[config.mk]
export PLATFORM = ihp-sg13g2
export DESIGN_NAME = jk_bank_ctrl_flat
export DESIGN_NICKNAME = d
export VERILOG_FILES = /design/src/rtl/jk_bank_ctrl_if.sv /design/src/rtl/jk_bank_ctrl.sv /design/src/flat_wrapper.sv
export SDC_FILE = /design/constraint.sdc
export NUM_CORES = 1
export LEC_CHECK = 0
export BUFFER_PORTS_ARGS = -buffer_cell sg13g2_buf_2
export CAP_MARGIN = 0
export CORE_MARGIN = 20
export CORE_UTILIZATION = 45
export DETAILED_ROUTE_END_ITERATION = 16
export HOLD_SLACK_MARGIN = 0.15
export PLACE_DENSITY = 0.79
export SYNTH_ARGS = -nofsm -noshare
export SYNTH_HDL_FRONTEND = slang
export SYNTH_SLANG_ARGS = --single-unit
export TNS_END_PERCENT = 10
[constraint.sdc]
create_clock -name clk -period 1.9 [get_ports clk]
set_clock_uncertainty 0.2 [all_clocks]
set_input_delay 0.475 -clock clk [delete_from_list [all_inputs] [get_ports clk]]
set_output_delay 0.475 -clock clk [all_outputs]
set_load 0.005 [all_outputs]
[src/rtl/jk_bank_ctrl_if.sv]
// Command, bank and response signals of the JK bank controller.
// The slave side is the controller; the master side is the host and the bank.
interface jk_bank_ctrl_if #(
  parameter int WIDTH = 8
) ();
  logic             cmd_valid;
  logic             cmd_ready;
  logic [2:0]       cmd_op;
  logic [WIDTH-1:0] cmd_mask;
  logic [WIDTH-1:0] cmd_data;
  logic [WIDTH-1:0] q;
  logic [WIDTH-1:0] j;
  logic [WIDTH-1:0] k;
  logic             busy;
  logic             done;
  logic             err;
  logic [WIDTH-1:0] rsp_q;

  modport slave (
    input  cmd_valid, cmd_op, cmd_mask, cmd_data, q,
    output cmd_ready, j, k, busy, done, err, rsp_q
  );

  modport master (
    output cmd_valid, cmd_op, cmd_mask, cmd_data, q,
    input  cmd_ready, j, k, busy, done, err, rsp_q
  );
endinterface

[src/rtl/jk_bank_ctrl.sv]
// Command sequencer for a bank of JK flip-flops.
// Drives j/k for one cycle per step, then verifies q against the expectation.
module jk_bank_ctrl #(
  parameter int WIDTH = 8,
  parameter int CNT_W = 4
) (
  input logic         clk,
  input logic         rst,
  jk_bank_ctrl_if.slave bus
);

  localparam logic [2:0] OP_HOLD   = 3'd0;
  localparam logic [2:0] OP_SET    = 3'd1;
  localparam logic [2:0] OP_CLEAR  = 3'd2;
  localparam logic [2:0] OP_TOGGLE = 3'd3;
  localparam logic [2:0] OP_LOAD   = 3'd4;
  localparam logic [2:0] OP_COUNT  = 3'd5;

  localparam logic [WIDTH-1:0] ONE = {{(WIDTH-1){1'b0}}, 1'b1};
  localparam logic [CNT_W-1:0] C1  = {{(CNT_W-1){1'b0}}, 1'b1};

  typedef enum logic [1:0] {
    IDLE,
    APPLY,
    CHECK
  } state_t;

  typedef struct packed {
    logic [WIDTH-1:0] j;
    logic [WIDTH-1:0] k;
    logic [WIDTH-1:0] e;
  } drv_t;

  function automatic drv_t drive(
    input logic [2:0]       op,
    input logic [WIDTH-1:0] m,
    input logic [WIDTH-1:0] d,
    input logic [WIDTH-1:0] qv
  );
    drv_t r;
    logic run;
    r   = '0;
    r.e = qv;
    run = 1'b1;
    unique case (op)
      OP_HOLD: r.e = qv;
      OP_SET: begin
        r.j = m;
        r.e = qv | m;
      end
      OP_CLEAR: begin
        r.k = m;
        r.e = qv & ~m;
      end
      OP_TOGGLE: begin
        r.j = m;
        r.k = m;
        r.e = qv ^ m;
      end
      OP_LOAD: begin
        r.j = d & m;
        r.k = ~d & m;
        r.e = (qv & ~m) | (d & m);
      end
      OP_COUNT: begin
        // ripple-free counter: bit i toggles when all lower bits are 1
        for (int i = 0; i < WIDTH; i++) begin
          r.j[i] = run;
          r.k[i] = run;
          run    = run & qv[i];
        end
        r.e = qv + ONE;
      end
      default: r.e = qv;
    endcase
    return r;
  endfunction

  state_t           state_q, state_d;
  logic [2:0]       op_q, op_d;
  logic [CNT_W-1:0] cnt_q, cnt_d;
  logic [WIDTH-1:0] exp_q, exp_d;
  logic             nodrv_q, nodrv_d;
  logic             ill_q, ill_d;
  logic [WIDTH-1:0] j_q, j_d;
  logic [WIDTH-1:0] k_q, k_d;
  logic             done_q, done_d;
  logic             err_q, err_d;
  logic [WIDTH-1:0] rsp_r, rsp_d;

  drv_t acc_drv;
  drv_t step_drv;
  logic cmd_ill;
  logic cmd_nodrv;
  logic match;

  assign acc_drv  = drive(bus.cmd_op, bus.cmd_mask,
                          bus.cmd_data, bus.q);
  assign step_drv = drive(OP_COUNT, '0, '0, bus.q);
  assign cmd_ill  = bus.cmd_op[2] & bus.cmd_op[1];
  assign cmd_nodrv = cmd_ill |
    ((bus.cmd_op == OP_COUNT) &&
     (bus.cmd_data[CNT_W-1:0] == '0));
  assign match = (bus.q == exp_q);

  always_comb begin
    state_d = state_q;
    op_d    = op_q;
    cnt_d   = cnt_q;
    exp_d   = exp_q;
    nodrv_d = nodrv_q;
    ill_d   = ill_q;
    j_d     = '0;
    k_d     = '0;
    done_d  = 1'b0;
    err_d   = 1'b0;
    rsp_d   = rsp_r;
    unique case (state_q)
      IDLE: begin
        if (bus.cmd_valid) begin
          state_d = APPLY;
          op_d    = bus.cmd_op;
          cnt_d   = bus.cmd_data[CNT_W-1:0];
          exp_d   = acc_drv.e;
          ill_d   = cmd_ill;
          nodrv_d = cmd_nodrv;
          if (!cmd_nodrv) begin
            j_d = acc_drv.j;
            k_d = acc_drv.k;
          end
        end
      end
      APPLY: begin
        if (nodrv_q) begin
          state_d = IDLE;
          done_d  = 1'b1;
          err_d   = ill_q;
          rsp_d   = bus.q;
        end else begin
          state_d = CHECK;
        end
      end
      CHECK: begin
        if (match && op_q == OP_COUNT && cnt_q > C1) begin
          state_d = APPLY;
          cnt_d   = cnt_q - C1;
          exp_d   = step_drv.e;
          j_d     = step_drv.j;
          k_d     = step_drv.k;
        end else begin
          state_d = IDLE;
          done_d  = 1'b1;
          err_d   = !match;
          rsp_d   = bus.q;
        end
      end
      default: state_d = IDLE;
    endcase
  end

  always_ff @(posedge clk or negedge rst) begin
    if (!rst) begin
      state_q <= IDLE;
      op_q    <= '0;
      cnt_q   <= '0;
      exp_q   <= '0;
      nodrv_q <= 1'b0;
      ill_q   <= 1'b0;
      j_q     <= '0;
      k_q     <= '0;
      done_q  <= 1'b0;
      err_q   <= 1'b0;
      rsp_r   <= '0;
    end else begin
      state_q <= state_d;
      op_q    <= op_d;
      cnt_q   <= cnt_d;
      exp_q   <= exp_d;
      nodrv_q <= nodrv_d;
      ill_q   <= ill_d;
      j_q     <= j_d;
      k_q     <= k_d;
      done_q  <= done_d;
      err_q   <= err_d;
      rsp_r   <= rsp_d;
    end
  end

  assign bus.cmd_ready = (state_q == IDLE) & rst;
  assign bus.busy      = (state_q != IDLE);
  assign bus.j         = j_q;
  assign bus.k         = k_q;
  assign bus.done      = done_q;
  assign bus.err       = err_q;
  assign bus.rsp_q     = rsp_r;

endmodule

[src/flat_wrapper.sv]
// flat-port wrapper written by rule: the top's interface ports become plain ports
module jk_bank_ctrl_flat 
#(
  parameter int WIDTH = 8,
  parameter int CNT_W = 4
)
  (clk, rst, bus_cmd_valid, bus_cmd_op, bus_cmd_mask, bus_cmd_data, bus_q, bus_cmd_ready, bus_j, bus_k, bus_busy, bus_done, bus_err, bus_rsp_q);
  jk_bank_ctrl_if #(.WIDTH(WIDTH)) bus_i ();
  input logic clk;
  input logic rst;
  input wire logic [$bits(bus_i.cmd_valid)-1:0] bus_cmd_valid;
  input wire logic [$bits(bus_i.cmd_op)-1:0] bus_cmd_op;
  input wire logic [$bits(bus_i.cmd_mask)-1:0] bus_cmd_mask;
  input wire logic [$bits(bus_i.cmd_data)-1:0] bus_cmd_data;
  input wire logic [$bits(bus_i.q)-1:0] bus_q;
  output wire logic [$bits(bus_i.cmd_ready)-1:0] bus_cmd_ready;
  output wire logic [$bits(bus_i.j)-1:0] bus_j;
  output wire logic [$bits(bus_i.k)-1:0] bus_k;
  output wire logic [$bits(bus_i.busy)-1:0] bus_busy;
  output wire logic [$bits(bus_i.done)-1:0] bus_done;
  output wire logic [$bits(bus_i.err)-1:0] bus_err;
  output wire logic [$bits(bus_i.rsp_q)-1:0] bus_rsp_q;
  assign bus_i.cmd_valid = bus_cmd_valid;
  assign bus_i.cmd_op = bus_cmd_op;
  assign bus_i.cmd_mask = bus_cmd_mask;
  assign bus_i.cmd_data = bus_cmd_data;
  assign bus_i.q = bus_q;
  assign bus_cmd_ready = bus_i.cmd_ready;
  assign bus_j = bus_i.j;
  assign bus_k = bus_i.k;
  assign bus_busy = bus_i.busy;
  assign bus_done = bus_i.done;
  assign bus_err = bus_i.err;
  assign bus_rsp_q = bus_i.rsp_q;
  jk_bank_ctrl #(.WIDTH(WIDTH), .CNT_W(CNT_W)) u_core (.clk(clk), .rst(rst), .bus(bus_i));
endmodule
After elaboration in Yosys (flattened, before gate mapping)
Cells that the tools add are included.
- bits in registers: 45
- input port bits: 30
- word-level logic and storage cells: 87
- add/subtract/negate cells: 2
- magnitude comparators: 1
- eq/ne operators: 13
- muxes and demuxes: 29
- bitwise operators: 17
- reductions and logical operators: 14
- operator list (kind ; count):
    two-way mux 8 bit ; 9
    one-hot mux 8 bit (2 select lines) ; 4
    one-hot mux 8 bit (3 select lines) ; 2
    one-hot mux 8 bit (5 select lines) ; 1
    bitwise AND 8 bit ; 3
    inverter 8 bit ; 2
    OR 8 bit ; 2
    equality test 3 bit, second input constant ; 3
    adder 8 x 1 -> 8 bit, second input constant ; 1
    bitwise AND 1 bit ; 8
    equality test 8 bit ; 1
    two-way mux 4 bit ; 2
    one-hot mux 4 bit (2 select lines) ; 1
    bitwise XOR 8 bit ; 1
    equality test 3 x 2 -> 1 bit, second input constant ; 2
    one-hot mux 2 bit (3 select lines) ; 1
    AND reduction 3 bit ; 2
    nonzero test 2 bit ; 3
    two-way mux 1 bit ; 5
    > comparator 4 x 1 -> 1 bit, second input constant ; 1
    zero test 4 bit ; 1
    two-way mux 2 bit ; 2
    != test 2 x 1 -> 1 bit, second input constant ; 2
    != test 2 bit, second input constant ; 2
    11 further kinds ; 15

Depth between registers and ports, before layout
- depth after elaboration: 10
- gate-level depth with buffers: 8

Least setup slack after synthesis
Ideal clock, no wire load.
- path kind: input-to-reg
- from: input port bus_q[1]
- to: register u_core.exp_q[3]
- library setup time: 122 ps
- data arrival time: 1273 ps
- path slack: 305 ps
- stages: 6
- cell sequence: xnor2_1 > nand4_1 > nor4_2 > nand2b_2 > buf_8 > mux2_1
- cells in the longest elaborated chain, start to end: 5
- RTL lines (item ; line ; RTL):
    start: declaration ; flat_wrapper.sv:15 ; input wire logic [$bits(bus_i.q)-1:0] bus_q;
    parallel branches: the longest is 5 deep, another holds adder 8 x 1 -> 8 bit ; -- ;
    end signal: assignment ; jk_bank_ctrl.sv:178 ; exp_q <= exp_d;
    end: declaration ; jk_bank_ctrl.sv:82 ; logic [WIDTH-1:0] exp_q, exp_d;
Parallel ways; which one is timed is not known. The select of a mux whose other input is x is not followed.
A chain may end at the register's enable or synchronous reset.

Final worst setup path
- from: input port bus_q[1]
- to: register u_core.cnt_q[2]
- cells in the longest elaborated chain, start to end: 5
- RTL lines (item ; line ; RTL):
    equality test 8 bit ; jk_bank_ctrl.sv:104 ; assign match = (bus.q == exp_q);
    logical AND 1 bit (2 in series) ; jk_bank_ctrl.sv:144 ; if (match && op_q == OP_COUNT && cnt_q > C1) begin
    != test 2 x 1 -> 1 bit (no source line) ; -- ;
    AND reduction 3 bit (no source line) ; -- ;
    end signal: assignment ; jk_bank_ctrl.sv:177 ; cnt_q <= cnt_d;
    end: declaration ; jk_bank_ctrl.sv:81 ; logic [CNT_W-1:0] cnt_q, cnt_d;
Every way passes these cells.

==> impl_results.md <==
- CP required: 1.80 ns
- CP Capture Type: flop
- Latest clock arrival within the worst-skew pair: 0.23 ns
- Max Used Layer: Metal5
- Final Hold Viols: 0
- Outcome: finished clean
- Vias/cell: 6.40
- Iter 0 DRT Violations: 236
- Layout area overhead: 23.7%
- Compound-cell area share of the yosys netlist: 18.4%
- Gr usage total: 7.88%
- I/O Pins: 58
- Register clock-pin slew on the reported worst setup and hold paths: 0.05 ns
- First-pass GRT wire length: 18.0 mm
- Core area: 10200 um^2
- Most frequently used flop master after synthesis: dfrbpq_1
- Most common cell in the netlist: o21ai_1
- Worst VDD drop: 4320 uV
- Initial Utilization: 47.7%
- Area share of and/or/nand/nor cells after synthesis: 20.6%
- Die extent in y: 144 um
- Metal4 wire len: 379 um
- Diode count: 0
- Final setup margin: 0.214 ns
- Final net count: 447
- Site row count: 26
- Mux share of post-synthesis cell area: 5.97%
- Port bufs: 57
- Final Cycle Share: 88.7%
- DRT Wirelength: 11.5 mm
- Total power: 2.91 mW
- Hold Worst Slack: 0.157 ns
- Synthesized area per cell: 16.1 um^2
- CTS Root Cell: buf_4
- Per-cell routed wire length: 27.5 um
- Sequential cell area fraction in the yosys report: 45.4%
- Max FO, Critical Path: 6
- Unrepaired setup endpoints after global routing: no
- Clock sink count: 45
- Gpl congestion: 0.513
- DP Wirelength: 8.78 mm
- Synthesis Warnings: 1
- Max-fanout violation count: 0
- Worst Tran Pin Value: 0.238 ns
- Final-layout fill cell count: 569
- Cts repair resizes: 0
- PwrDens: 483 nW/um^2
- Mapped Area: 4860 um^2
- Largest net degree at the start of global routing: 9
- Lkg Pwr: 295 nW
- Overflow after GRT: 0
- Cells after synthesis: 301
- Largest family of logic cells by synthesized area: simple AND/OR/NAND/NOR gates
- Crit path DAT: 1.59 ns
- Max-Slew Margin vs Limit: 90.5%
- Synth area leader: dfrbpq_1
- Max-cap violations: 0
- Final Slew Violations: 0
- Crit path time final: 1.69 ns
- Tap Cells: 0
- Area share of the largest cell type after synthesis: 45.4%
- Kind of critical path: primary input to flop
- Share of layout cells above drive strength 1: 17.5%
- Critical Path Source Type: primary input
- Hold_buf cts: 22
- Metal3 wire length: 5.20 mm
- Synth unique cells: 33
- Fmax: 593 MHz
- Leading post-synthesis cells by cell area: dfrbpq_1 45%, o21ai_1 8.6%, mux2_1 6.0%
- Max Root-Sink Buffers: 2
- Placed cells: 384
- Synth cell count leaders: 46 x o21ai_1, 45 x dfrbpq_1, 24 x nand3_1
- Xor/xnor cell area share of the yosys netlist: 3.28%
- Setup WS pre-CTS: -0.0214 ns
- H-tree levels: 3
- Tightest Hold Check Type: flop to flop
- Vias: 2675
- CTS tree: built
- Post-DRT Antenna Nets: 0
- Die W: 144 um
- Inserted Clock Buffers: 9
- Flops & latches, synth: 45
- Full die area: 20700 um^2
- Final non-filler cell total: 418
- Final setup viols: 0
- Mapped Nets: 331
- Number of global-route vias before repair: 2773
- Post-CTS setup buffer count: 0
- Initial antenna violation count: 0
- DRC viols: 0
- DRT Pass-1 Iters: 5
- Metal2 Wirelength: 5.87 mm
==> through the flow <==
| stage | util (%) | area (um^2) | setup TNS, ns |
|---|---|---|---|
| floorplan | - | 4860 | 0 |
| global placement | 54.1 | 5510 | 0 |
| detailed placement | 54.1 | 5510 | -0.0539 |
| CTS | 59.0 | 6010 | 0 |
| finish | 59.0 | 6010 | 0 |
| global route | 59.0 | 6010 | 0 |
==> cells in the final DEF (no fill, tap or decap), types with 16 or more instances in the layout <==
| cell | netlist | routed |
|---|---|---|
| buf_1 | 10 | 41 |
| nand2_1 | 19 | 19 |
| o21ai_1 | 46 | 46 |
| a21oi_1 | 18 | 18 |
| inv_1 | 15 | 18 |
| dfrbpq_1 | 45 | 45 |
| mux2_1 | 16 | 16 |
| dlygate4sd3_1 | 0 | 22 |
| buf_2 | 1 | 57 |
| nand3_1 | 24 | 24 |
==> where the power goes <==
part,total (mW),switching (mW),internal (mW)
Combinational,0.821,0.325,0.496
Sequential,1.69,0.0888,1.60
Clock,0.396,0.216,0.179
Total,2.91,0.630,2.28
==> per-layer routing <==
layer,up-vias,global-route usage [%]
Metal2,1262,19.7
Metal5,-,0
Metal3,68,12.6
Metal1,1343,-
Metal4,2,0
==> area by class of cell <==
class / count / area, um^2 / share of cell area (%)
clock buffers: 9 / 131 / 2.17
clock inverters: 3 / 16.3 / 0.271
inverters: 15 / 81.6 / 1.36
multi-input cells: 223 / 2350 / 39.0
flip-flops and latches: 45 / 2200 / 36.7
repair buffers: 123 / 1240 / 20.5
==> worst max-delay path, stage by stage <==
cell and delay [ns]:
buf_2 0.08, xnor2_1 0.09, nand4_1 0.19, nor4_2 0.20
buf_1 0.18, buf_1 0.17, o21ai_1 0.09, a22oi_1 0.10
==> kinds of logic (layout without fill, tap and decap cells) <==
group                  Yosys count  in the layout
XOR/XNOR                        11             11
flip-flops                      45             45
multiplexers                    16             16
AO/OA/AOI/OAI                   89             89
buffers and inverters           33            150
AND/OR/NAND/NOR                107            107
==> state kept, by name, indices dropped and copies added (netlist names), 2 cells and up <==
register and count:
u_core.bus.j 8, u_core.bus.rsp_q 8, u_core.state_q 2, u_core.exp_q 8, u_core.op_q 3, u_core.bus.k 8
u_core.cnt_q 4
==> path summary, 6_finish.rpt <==
check | cells after the start | end | from | slack (ns)
hold / removal | 1 | u_core.exp_q[0] | u_core.exp_q[0] | 0.16
setup reg to reg | 7 | u_core.cnt_q[2] | u_core.exp_q[0] | 0.31
max in group asynchronous | 3 | u_core.cnt_q[2] | rst | 0.68
min in group asynchronous | 1 | u_core.cnt_q[0] | rst | 0.26
setup / recovery | 8 | u_core.cnt_q[2] | bus_q[1] | 0.21
hold reg to reg | 1 | u_core.exp_q[0] | u_core.exp_q[0] | 0.16
No activity file was read; power rests on OpenSTA's default activity.
